<file path="config.mk">
export PLATFORM = asap7
export DESIGN_NAME = hsv2rgb_stream
export DESIGN_NICKNAME = d
export VERILOG_FILES = /design/src/rtl/hsv2rgb_pkg.sv /design/src/rtl/hsv_sector_decode.sv /design/src/rtl/hsv2rgb_stream.sv
export SDC_FILE = /design/constraint.sdc
export NUM_CORES = 1
export LEC_CHECK = 0
export ABC_AREA = 1
export BUFFER_PORTS_ARGS = -buffer_cell BUFx2_ASAP7_75t_R
export CAP_MARGIN = 20
export CORE_UTILIZATION = 55
export CORNER = BC
export DETAILED_ROUTE_END_ITERATION = 6
export PLACE_DENSITY = 0.82
export RECOVER_POWER = 25
export SYNTH_ARGS = -nofsm -noshare
export SYNTH_HDL_FRONTEND = slang
export SYNTH_SLANG_ARGS = --single-unit
</file>
<file path="constraint.sdc">
# times in ps, capacitances in fF
create_clock -name clk -period 575 [get_ports clk]
set_input_delay 57.5 -clock clk [delete_from_list [all_inputs] [get_ports clk]]
set_output_delay 57.5 -clock clk [all_outputs]
set_load 0.5 [all_outputs]
</file>
<file path="src/rtl/hsv2rgb_pkg.sv">
// Shared constants and the hue-sector type for the hsv2rgb_stream converter.
package hsv2rgb_pkg;

   localparam int HUE_FULL   = 360;
   localparam int HUE_SECTOR = 60;
   localparam int RECIP60_K  = 1093;
   localparam int RECIP60_SH = 16;

   typedef enum logic [2:0] {
      SECTOR_0 = 3'd0,
      SECTOR_1 = 3'd1,
      SECTOR_2 = 3'd2,
      SECTOR_3 = 3'd3,
      SECTOR_4 = 3'd4,
      SECTOR_5 = 3'd5
   } sector_e;

   // Odd sectors run the fractional ramp downwards.
   function automatic logic sector_is_odd(input sector_e sec);
      return sec[0];
   endfunction

endpackage

</file>
<file path="src/rtl/hsv_sector_decode.sv">
// Hue wrap to 0..359 plus sector (h/60) and in-sector offset, registered on the stage-1 enable.
module hsv_sector_decode
   import hsv2rgb_pkg::*;
#(
   parameter int H_W = 9
)(
   input  logic           clk,
   input  logic           rst,
   input  logic           en,
   input  logic [H_W-1:0] h,
   output sector_e        sector_r,
   output logic [5:0]     f_r
);

   localparam int            HX     = H_W + 2;
   localparam logic [HX-1:0] FULL_X = HX'(HUE_FULL);
   localparam logic [8:0]    T1     = 9'(1 * HUE_SECTOR);
   localparam logic [8:0]    T2     = 9'(2 * HUE_SECTOR);
   localparam logic [8:0]    T3     = 9'(3 * HUE_SECTOR);
   localparam logic [8:0]    T4     = 9'(4 * HUE_SECTOR);
   localparam logic [8:0]    T5     = 9'(5 * HUE_SECTOR);

   logic [HX-1:0] h_x_s;
   logic [8:0]    h_wrap_s;
   sector_e       sector_s;
   logic [5:0]    f_s;

   assign h_x_s = HX'(h);

   if (H_W > 9) begin : g_wide
      localparam logic [HX-1:0] TWO_X = HX'(2 * HUE_FULL);
      // Wide hue: single subtract for the common case, modulo beyond two turns.
      always_comb begin
         if (h_x_s < FULL_X) begin
            h_wrap_s = 9'(h_x_s);
         end else if (h_x_s < TWO_X) begin
            h_wrap_s = 9'(h_x_s - FULL_X);
         end else begin
            h_wrap_s = 9'(h_x_s % FULL_X);
         end
      end
   end else begin : g_narrow
      // A 9-bit hue never reaches 720, so one subtract is enough.
      always_comb begin
         if (h_x_s < FULL_X) begin
            h_wrap_s = 9'(h_x_s);
         end else begin
            h_wrap_s = 9'(h_x_s - FULL_X);
         end
      end
   end

   // Compare chain picks the sector and the offset inside it.
   always_comb begin
      if (h_wrap_s >= T5) begin
         sector_s = SECTOR_5;
         f_s      = 6'(h_wrap_s - T5);
      end else if (h_wrap_s >= T4) begin
         sector_s = SECTOR_4;
         f_s      = 6'(h_wrap_s - T4);
      end else if (h_wrap_s >= T3) begin
         sector_s = SECTOR_3;
         f_s      = 6'(h_wrap_s - T3);
      end else if (h_wrap_s >= T2) begin
         sector_s = SECTOR_2;
         f_s      = 6'(h_wrap_s - T2);
      end else if (h_wrap_s >= T1) begin
         sector_s = SECTOR_1;
         f_s      = 6'(h_wrap_s - T1);
      end else begin
         sector_s = SECTOR_0;
         f_s      = 6'(h_wrap_s);
      end
   end

   // Stage-1 register for the decoded hue.
   always_ff @(posedge clk or posedge rst) begin
      if (rst) begin
         sector_r <= SECTOR_0;
         f_r      <= 6'd0;
      end else if (en) begin
         sector_r <= sector_s;
         f_r      <= f_s;
      end
   end

endmodule

</file>
<file path="src/rtl/hsv2rgb_stream.sv">
// Five-stage valid/ready HSV-to-RGB stream converter with delay-matched sideband.
// Optional sticky range_err output is enabled by defining HSV2RGB_RANGE_ERR_EN.
module hsv2rgb_stream
   import hsv2rgb_pkg::*;
#(
   parameter int PIX_W = 8,
   parameter int H_W   = 9,
   parameter int S_W   = 11,
   parameter int SB_W  = 3
)(
   input  logic             clk,
   input  logic             rst,
   input  logic             in_valid,
   output logic             in_ready,
   input  logic [H_W-1:0]   in_h,
   input  logic [S_W-1:0]   in_s,
   input  logic [PIX_W-1:0] in_v,
   input  logic [SB_W-1:0]  in_sb,
   output logic             out_valid,
   input  logic             out_ready,
   output logic [PIX_W-1:0] out_r,
   output logic [PIX_W-1:0] out_g,
   output logic [PIX_W-1:0] out_b,
   output logic [SB_W-1:0]  out_sb
`ifdef HSV2RGB_RANGE_ERR_EN
   ,
   output logic             range_err
`endif
);

   localparam int              PS_W   = PIX_W + S_W;
   localparam int              P_W    = PIX_W + 6;
   localparam int              X_W    = P_W + 11;
   localparam logic [S_W-1:0]  S_ONE  = {1'b1, {(S_W-1){1'b0}}};
   localparam logic [PS_W-1:0] C_RND  = PS_W'({2'b01, {(S_W-2){1'b0}}});
   localparam logic [5:0]      F_SPAN = 6'(HUE_SECTOR);

   logic             pipe_en_s;
   logic [S_W-1:0]   s_clamp_s;

   logic             s1_valid_r;
   sector_e          s1_sector_r;
   logic [5:0]       s1_f_r;
   logic [S_W-1:0]   s1_s_r;
   logic [PIX_W-1:0] s1_v_r;
   logic [SB_W-1:0]  s1_sb_r;

   logic             s2_valid_r;
   sector_e          s2_sector_r;
   logic [5:0]       s2_feff_r;
   logic [PIX_W-1:0] s2_c_r;
   logic [PIX_W-1:0] s2_v_r;
   logic [SB_W-1:0]  s2_sb_r;

   logic             s3_valid_r;
   sector_e          s3_sector_r;
   logic [PIX_W-1:0] s3_c_r;
   logic [PIX_W-1:0] s3_m_r;
   logic [P_W-1:0]   s3_p_r;
   logic [SB_W-1:0]  s3_sb_r;

   logic             s4_valid_r;
   sector_e          s4_sector_r;
   logic [PIX_W-1:0] s4_c_r;
   logic [PIX_W-1:0] s4_m_r;
   logic [PIX_W-1:0] s4_x_r;
   logic [SB_W-1:0]  s4_sb_r;

   logic [PIX_W-1:0] cm_s;
   logic [PIX_W-1:0] xm_s;
   logic [PIX_W-1:0] r_s;
   logic [PIX_W-1:0] g_s;
   logic [PIX_W-1:0] b_s;

   // Whole pipeline advances together; a stalled full output freezes every stage.
   assign pipe_en_s = out_ready | ~out_valid;
   assign in_ready  = pipe_en_s;

   // Saturation above 1.0 is clamped to 1.0.
   always_comb begin
      if (in_s > S_ONE) begin
         s_clamp_s = S_ONE;
      end else begin
         s_clamp_s = in_s;
      end
   end

   hsv_sector_decode #(
      .H_W      (H_W)
   ) u_sector_decode (
      .clk      (clk),
      .rst      (rst),
      .en       (pipe_en_s),
      .h        (in_h),
      .sector_r (s1_sector_r),
      .f_r      (s1_f_r)
   );

   // Stages 1-4: capture inputs, chroma, m/product, then X via reciprocal of 60.
   always_ff @(posedge clk or posedge rst) begin
      if (rst) begin
         s1_valid_r  <= 1'b0;
         s1_s_r      <= '0;
         s1_v_r      <= '0;
         s1_sb_r     <= '0;
         s2_valid_r  <= 1'b0;
         s2_sector_r <= SECTOR_0;
         s2_feff_r   <= 6'd0;
         s2_c_r      <= '0;
         s2_v_r      <= '0;
         s2_sb_r     <= '0;
         s3_valid_r  <= 1'b0;
         s3_sector_r <= SECTOR_0;
         s3_c_r      <= '0;
         s3_m_r      <= '0;
         s3_p_r      <= '0;
         s3_sb_r     <= '0;
         s4_valid_r  <= 1'b0;
         s4_sector_r <= SECTOR_0;
         s4_c_r      <= '0;
         s4_m_r      <= '0;
         s4_x_r      <= '0;
         s4_sb_r     <= '0;
      end else if (pipe_en_s) begin
         s1_valid_r  <= in_valid;
         s1_s_r      <= s_clamp_s;
         s1_v_r      <= in_v;
         s1_sb_r     <= in_sb;

         s2_valid_r  <= s1_valid_r;
         s2_sector_r <= s1_sector_r;
         s2_feff_r   <= sector_is_odd(s1_sector_r) ? (F_SPAN - s1_f_r) : s1_f_r;
         s2_c_r      <= PIX_W'((PS_W'(s1_v_r) * PS_W'(s1_s_r) + C_RND) >> (S_W - 1));
         s2_v_r      <= s1_v_r;
         s2_sb_r     <= s1_sb_r;

         s3_valid_r  <= s2_valid_r;
         s3_sector_r <= s2_sector_r;
         s3_c_r      <= s2_c_r;
         s3_m_r      <= s2_v_r - s2_c_r;
         s3_p_r      <= P_W'(s2_c_r) * P_W'(s2_feff_r);
         s3_sb_r     <= s2_sb_r;

         s4_valid_r  <= s3_valid_r;
         s4_sector_r <= s3_sector_r;
         s4_c_r      <= s3_c_r;
         s4_m_r      <= s3_m_r;
         s4_x_r      <= PIX_W'((X_W'(s3_p_r) * X_W'(RECIP60_K)) >> RECIP60_SH);
         s4_sb_r     <= s3_sb_r;
      end
   end

   assign cm_s = s4_c_r + s4_m_r;
   assign xm_s = s4_x_r + s4_m_r;

   // Sector mux; both sums are bounded by V so no saturation is needed.
   always_comb begin
      case (s4_sector_r)
         SECTOR_0: begin r_s = cm_s;   g_s = xm_s;   b_s = s4_m_r; end
         SECTOR_1: begin r_s = xm_s;   g_s = cm_s;   b_s = s4_m_r; end
         SECTOR_2: begin r_s = s4_m_r; g_s = cm_s;   b_s = xm_s;   end
         SECTOR_3: begin r_s = s4_m_r; g_s = xm_s;   b_s = cm_s;   end
         SECTOR_4: begin r_s = xm_s;   g_s = s4_m_r; b_s = cm_s;   end
         SECTOR_5: begin r_s = cm_s;   g_s = s4_m_r; b_s = xm_s;   end
         default:  begin r_s = cm_s;   g_s = xm_s;   b_s = s4_m_r; end
      endcase
   end

   // Stage 5: registered outputs.
   always_ff @(posedge clk or posedge rst) begin
      if (rst) begin
         out_valid <= 1'b0;
         out_r     <= '0;
         out_g     <= '0;
         out_b     <= '0;
         out_sb    <= '0;
      end else if (pipe_en_s) begin
         out_valid <= s4_valid_r;
         out_r     <= r_s;
         out_g     <= g_s;
         out_b     <= b_s;
         out_sb    <= s4_sb_r;
      end
   end

`ifdef HSV2RGB_RANGE_ERR_EN
   localparam logic [H_W-1:0] H_LIMIT = H_W'(HUE_FULL);

   // Sticky flag: any accepted pixel with hue beyond 360 or saturation beyond 1.0.
   always_ff @(posedge clk or posedge rst) begin
      if (rst) begin
         range_err <= 1'b0;
      end else if (in_valid && pipe_en_s && ((in_h > H_LIMIT) || (in_s > S_ONE))) begin
         range_err <= 1'b1;
      end
   end
`endif

endmodule
</file>
==> summary.txt <==
STA
  • Slew headroom: -82.0%
  • Hold slack: 2.54 ps
  • Setup violators final: 0
  • Final Max Slew Viols: 138
  • RSZ-0062 raised after global routing: false
  • Actual slew at the worst max-slew pin: 582 ps
  • Setup TNS Final: 0 ps
  • Final clock skew: 10.7 ps
  • Fmax: 2050 MHz
  • Final min period: 489 ps
  • Hold Fails Final Rpt: 0
  • Final Cycle Share: 85.0%

Floorplanning
  • Row cnt: 70
  • Core area: 362 µm²
  • Initial core utilization: 56.0%
  • Die ar.: 449 µm²
  • Io pins: 64
  • Chip height: 21.2 µm
  • Die X: 21.2 µm

Synth
  • Post-synthesis simple-gate area fraction: 21.1%
  • Post-synth top area cell: DFFASRHQNx1
  • Yosys warns: 1
  • Syn avg cell area: 0.125 µm²
  • Top FF cell, synth: DFFASRHQNx1
  • Async SR Flop Fraction: 100%
  • Post-synthesis adder-cell area fraction: 10.3%
  • Share of the synthesized area in the top cell type: 29.4%
  • Synthesized flop and latch total: 157
  • Synth area leaders: DFFASRHQNx1 (29%), NOR2x1 (11%), FAx1 (9.8%), XOR2x2 (8.7%), AO21x1 (7.6%)
  • Post-synthesis sequential area ratio: 29.4%
  • Largest family of logic cells by synthesized area: simple AND/OR/NAND/NOR gates
  • Yosys cell types: 43
  • Synth Cell Area: 203 µm²
  • Cells after Synth: 1622
  • Compound-cell area share of the yosys netlist: 18.1%
  • XOR/XNOR Fraction of Synth Area: 11.2%

Layout
  • Most frequent cells in the layout: INVx1 (306), NOR2x1 (262), AO21x1 (176), DFFASRHQNx1 (157), TIEHIx1 (157)
  • Synth-to-layout area growth: 8.82%
  • Largest register FFs: 14
  • Antenna diode count: 0
  • Share of post-route cells with drive strength above 1: 22.9%
  • Reg with most FFs: s3_p_r
  • NumNets Final: 1940
  • Top Registers: s3_p_r: 14 flops, s1_s_r: 11 flops
  • Non-Filler Instances: 1961
  • Leading cell type in the layout, fill and taps excluded: INVx1

Global routing
  • First-pass GRT wire length: 5830 µm
  • Remaining global-route overflow: 0
  • GRT Total Usage: 9.63%
  • Vias in the first global route: 12.4k
  • Pin count of the biggest net entering global routing: 138

Route
  • Initial DRT Pass Iterations: 4
  • ANT nets after route: 0
  • DRC violations left: 0
  • Routed vias/inst: 6.71
  • Via count: 13.2k
  • First DRT Iteration DRCs: 441
  • Post-DR wirelength/cell: 1.77 µm
  • Total wire length: 3470 µm

Place
  • Input/output buffers: 63
  • Dpl hpwl: 2770 µm
  • Placed insts: 1911
  • Gpl congestion: 0.567

Worst setup path
  • Worst endpoint required time: 627 ps
  • Crit path DAT: 541 ps
  • Worst Path Buf+Inv: 2
  • CP startpoint kind: flop
  • Setup crit end kind: flop
  • Critical Path Max Stage Delay: 82 ps
  • CP cell instances: NOR2x1 > XOR2x2 > XOR2x2 > FAx1 > INVx1 > FAx1 > INVx1 > FAx1 > OR2x2 > OA211x2 > NAND2x1 > OAI21x1 > AOI21x1 > OA21x2 > OA21x2 > XNOR2x2 > AOI21x1
  • Crit path max-delay cell type: DFFASRHQNx1
  • CP top delay family: adder cells
  • Most used cell along the critical path: FAx1
  • Crit path kind: reg2reg
  • CP max FO: 12

CTS
  • CTS HTree Levels: 4
  • Clock Root Buffer: BUFx4
  • CTS Buf Count: 17
  • CTS max path bufs: 2
  • Clk sinks: 157
  • Clock Latency Late Sink: 70 ps
  • TritonCTS clock tree: built
  • Clock Pin Slew Worst Setup and Hold Paths: 15 ps

Outcome
  • Failing checks: capacitance limit, slew limit
  • Status: finished, violations left

Run
  • Max-cap violation count: 1

Min path
  • Worst hold path type: in2reg
## cells by family (layout without fill, tap and decap cells)
logic type                 Yosys count  after routing
adders and majority gates          105            105
and+or+nand+nor                    475            475
DFF                                157            157
other                                1            157
xor gates and xnor gates           141            141
AOI/OAI and AO/OA                  354            354
buffers and inverters              389            432
## final cells by class
| cell class | instances | area (µm²) |
|---|---|---|
| multi-input cells | 1075 | 123 |
| fillers | 1761 | 142 |
| flip-flops and latches | 157 | 59.5 |
| clock inverters | 14 | 2.76 |
| well taps | 140 | 4.08 |
| clock buffers | 18 | 3.54 |
| tie cells | 157 | 6.87 |
| repair buffers | 89 | 6.82 |
| inverters | 311 | 13.7 |
## stage by stage
step / utilization [%] / instance area [µm²] / worst slack (ps)
after global placement: 58.7 / 213 / 94.7
after global routing: 60.9 / 221 / 64.1
after CTS: 60.6 / 220 / 88.0
after detailed placement: 58.8 / 213 / 93.7
final: 60.9 / 221 / 86.2
after floorplan: - / 210 / 118
## synthesized netlist by cell type, types with 5 or more instances
library cell	n
AOI21x1	32
DFFASRHQNx1	157
FAx1	97
NOR2x1	263
NAND3x1	6
OA211x2	10
OA21x2	38
NAND2x1	73
NOR2x2	5
AOI22x1	7
AND3x1	27
OAI22x1	7
XOR2x1	11
AO21x1	176
MAJx2	8
XOR2x2	110
AO32x1	24
BUFx2	70
XNOR2x2	19
AO221x1	16
AND2x2	82
OAI21x1	35
OR2x2	9
INVx1	307
## per-layer routing
layer	global-route usage, %	routed length [µm]
M3	21.4	1900
M2	21.3	1170
M4	2.09	338
M5	1.79	66
M7	0	0
M6	0	0
## final timing paths
check	start	end	slack (ps)	cells after the start
hold reg to reg	s4_valid_r	out_valid	39	1
hold / removal	in_s[7]	s1_s_r[7]	3	2
min in group asynchronous	rst	s1_v_r[0]	30	3
setup reg to reg	s1_v_r[3]	s2_c_r[4]	86	17
setup / recovery	s1_v_r[3]	s2_c_r[4]	86	17
max in group asynchronous	rst	u_sector_decode.f_r[3]	278	4
## timing repair
action,CTS,global route
gates resized for setup,0,0
endpoints found under the hold margin,5,17
hold buffers,1,17
setup buffers,0,0
Power is left out: the tool's default activity adds up to more than one toggle a clock period on the data nets, which glitch-free logic cannot reach.
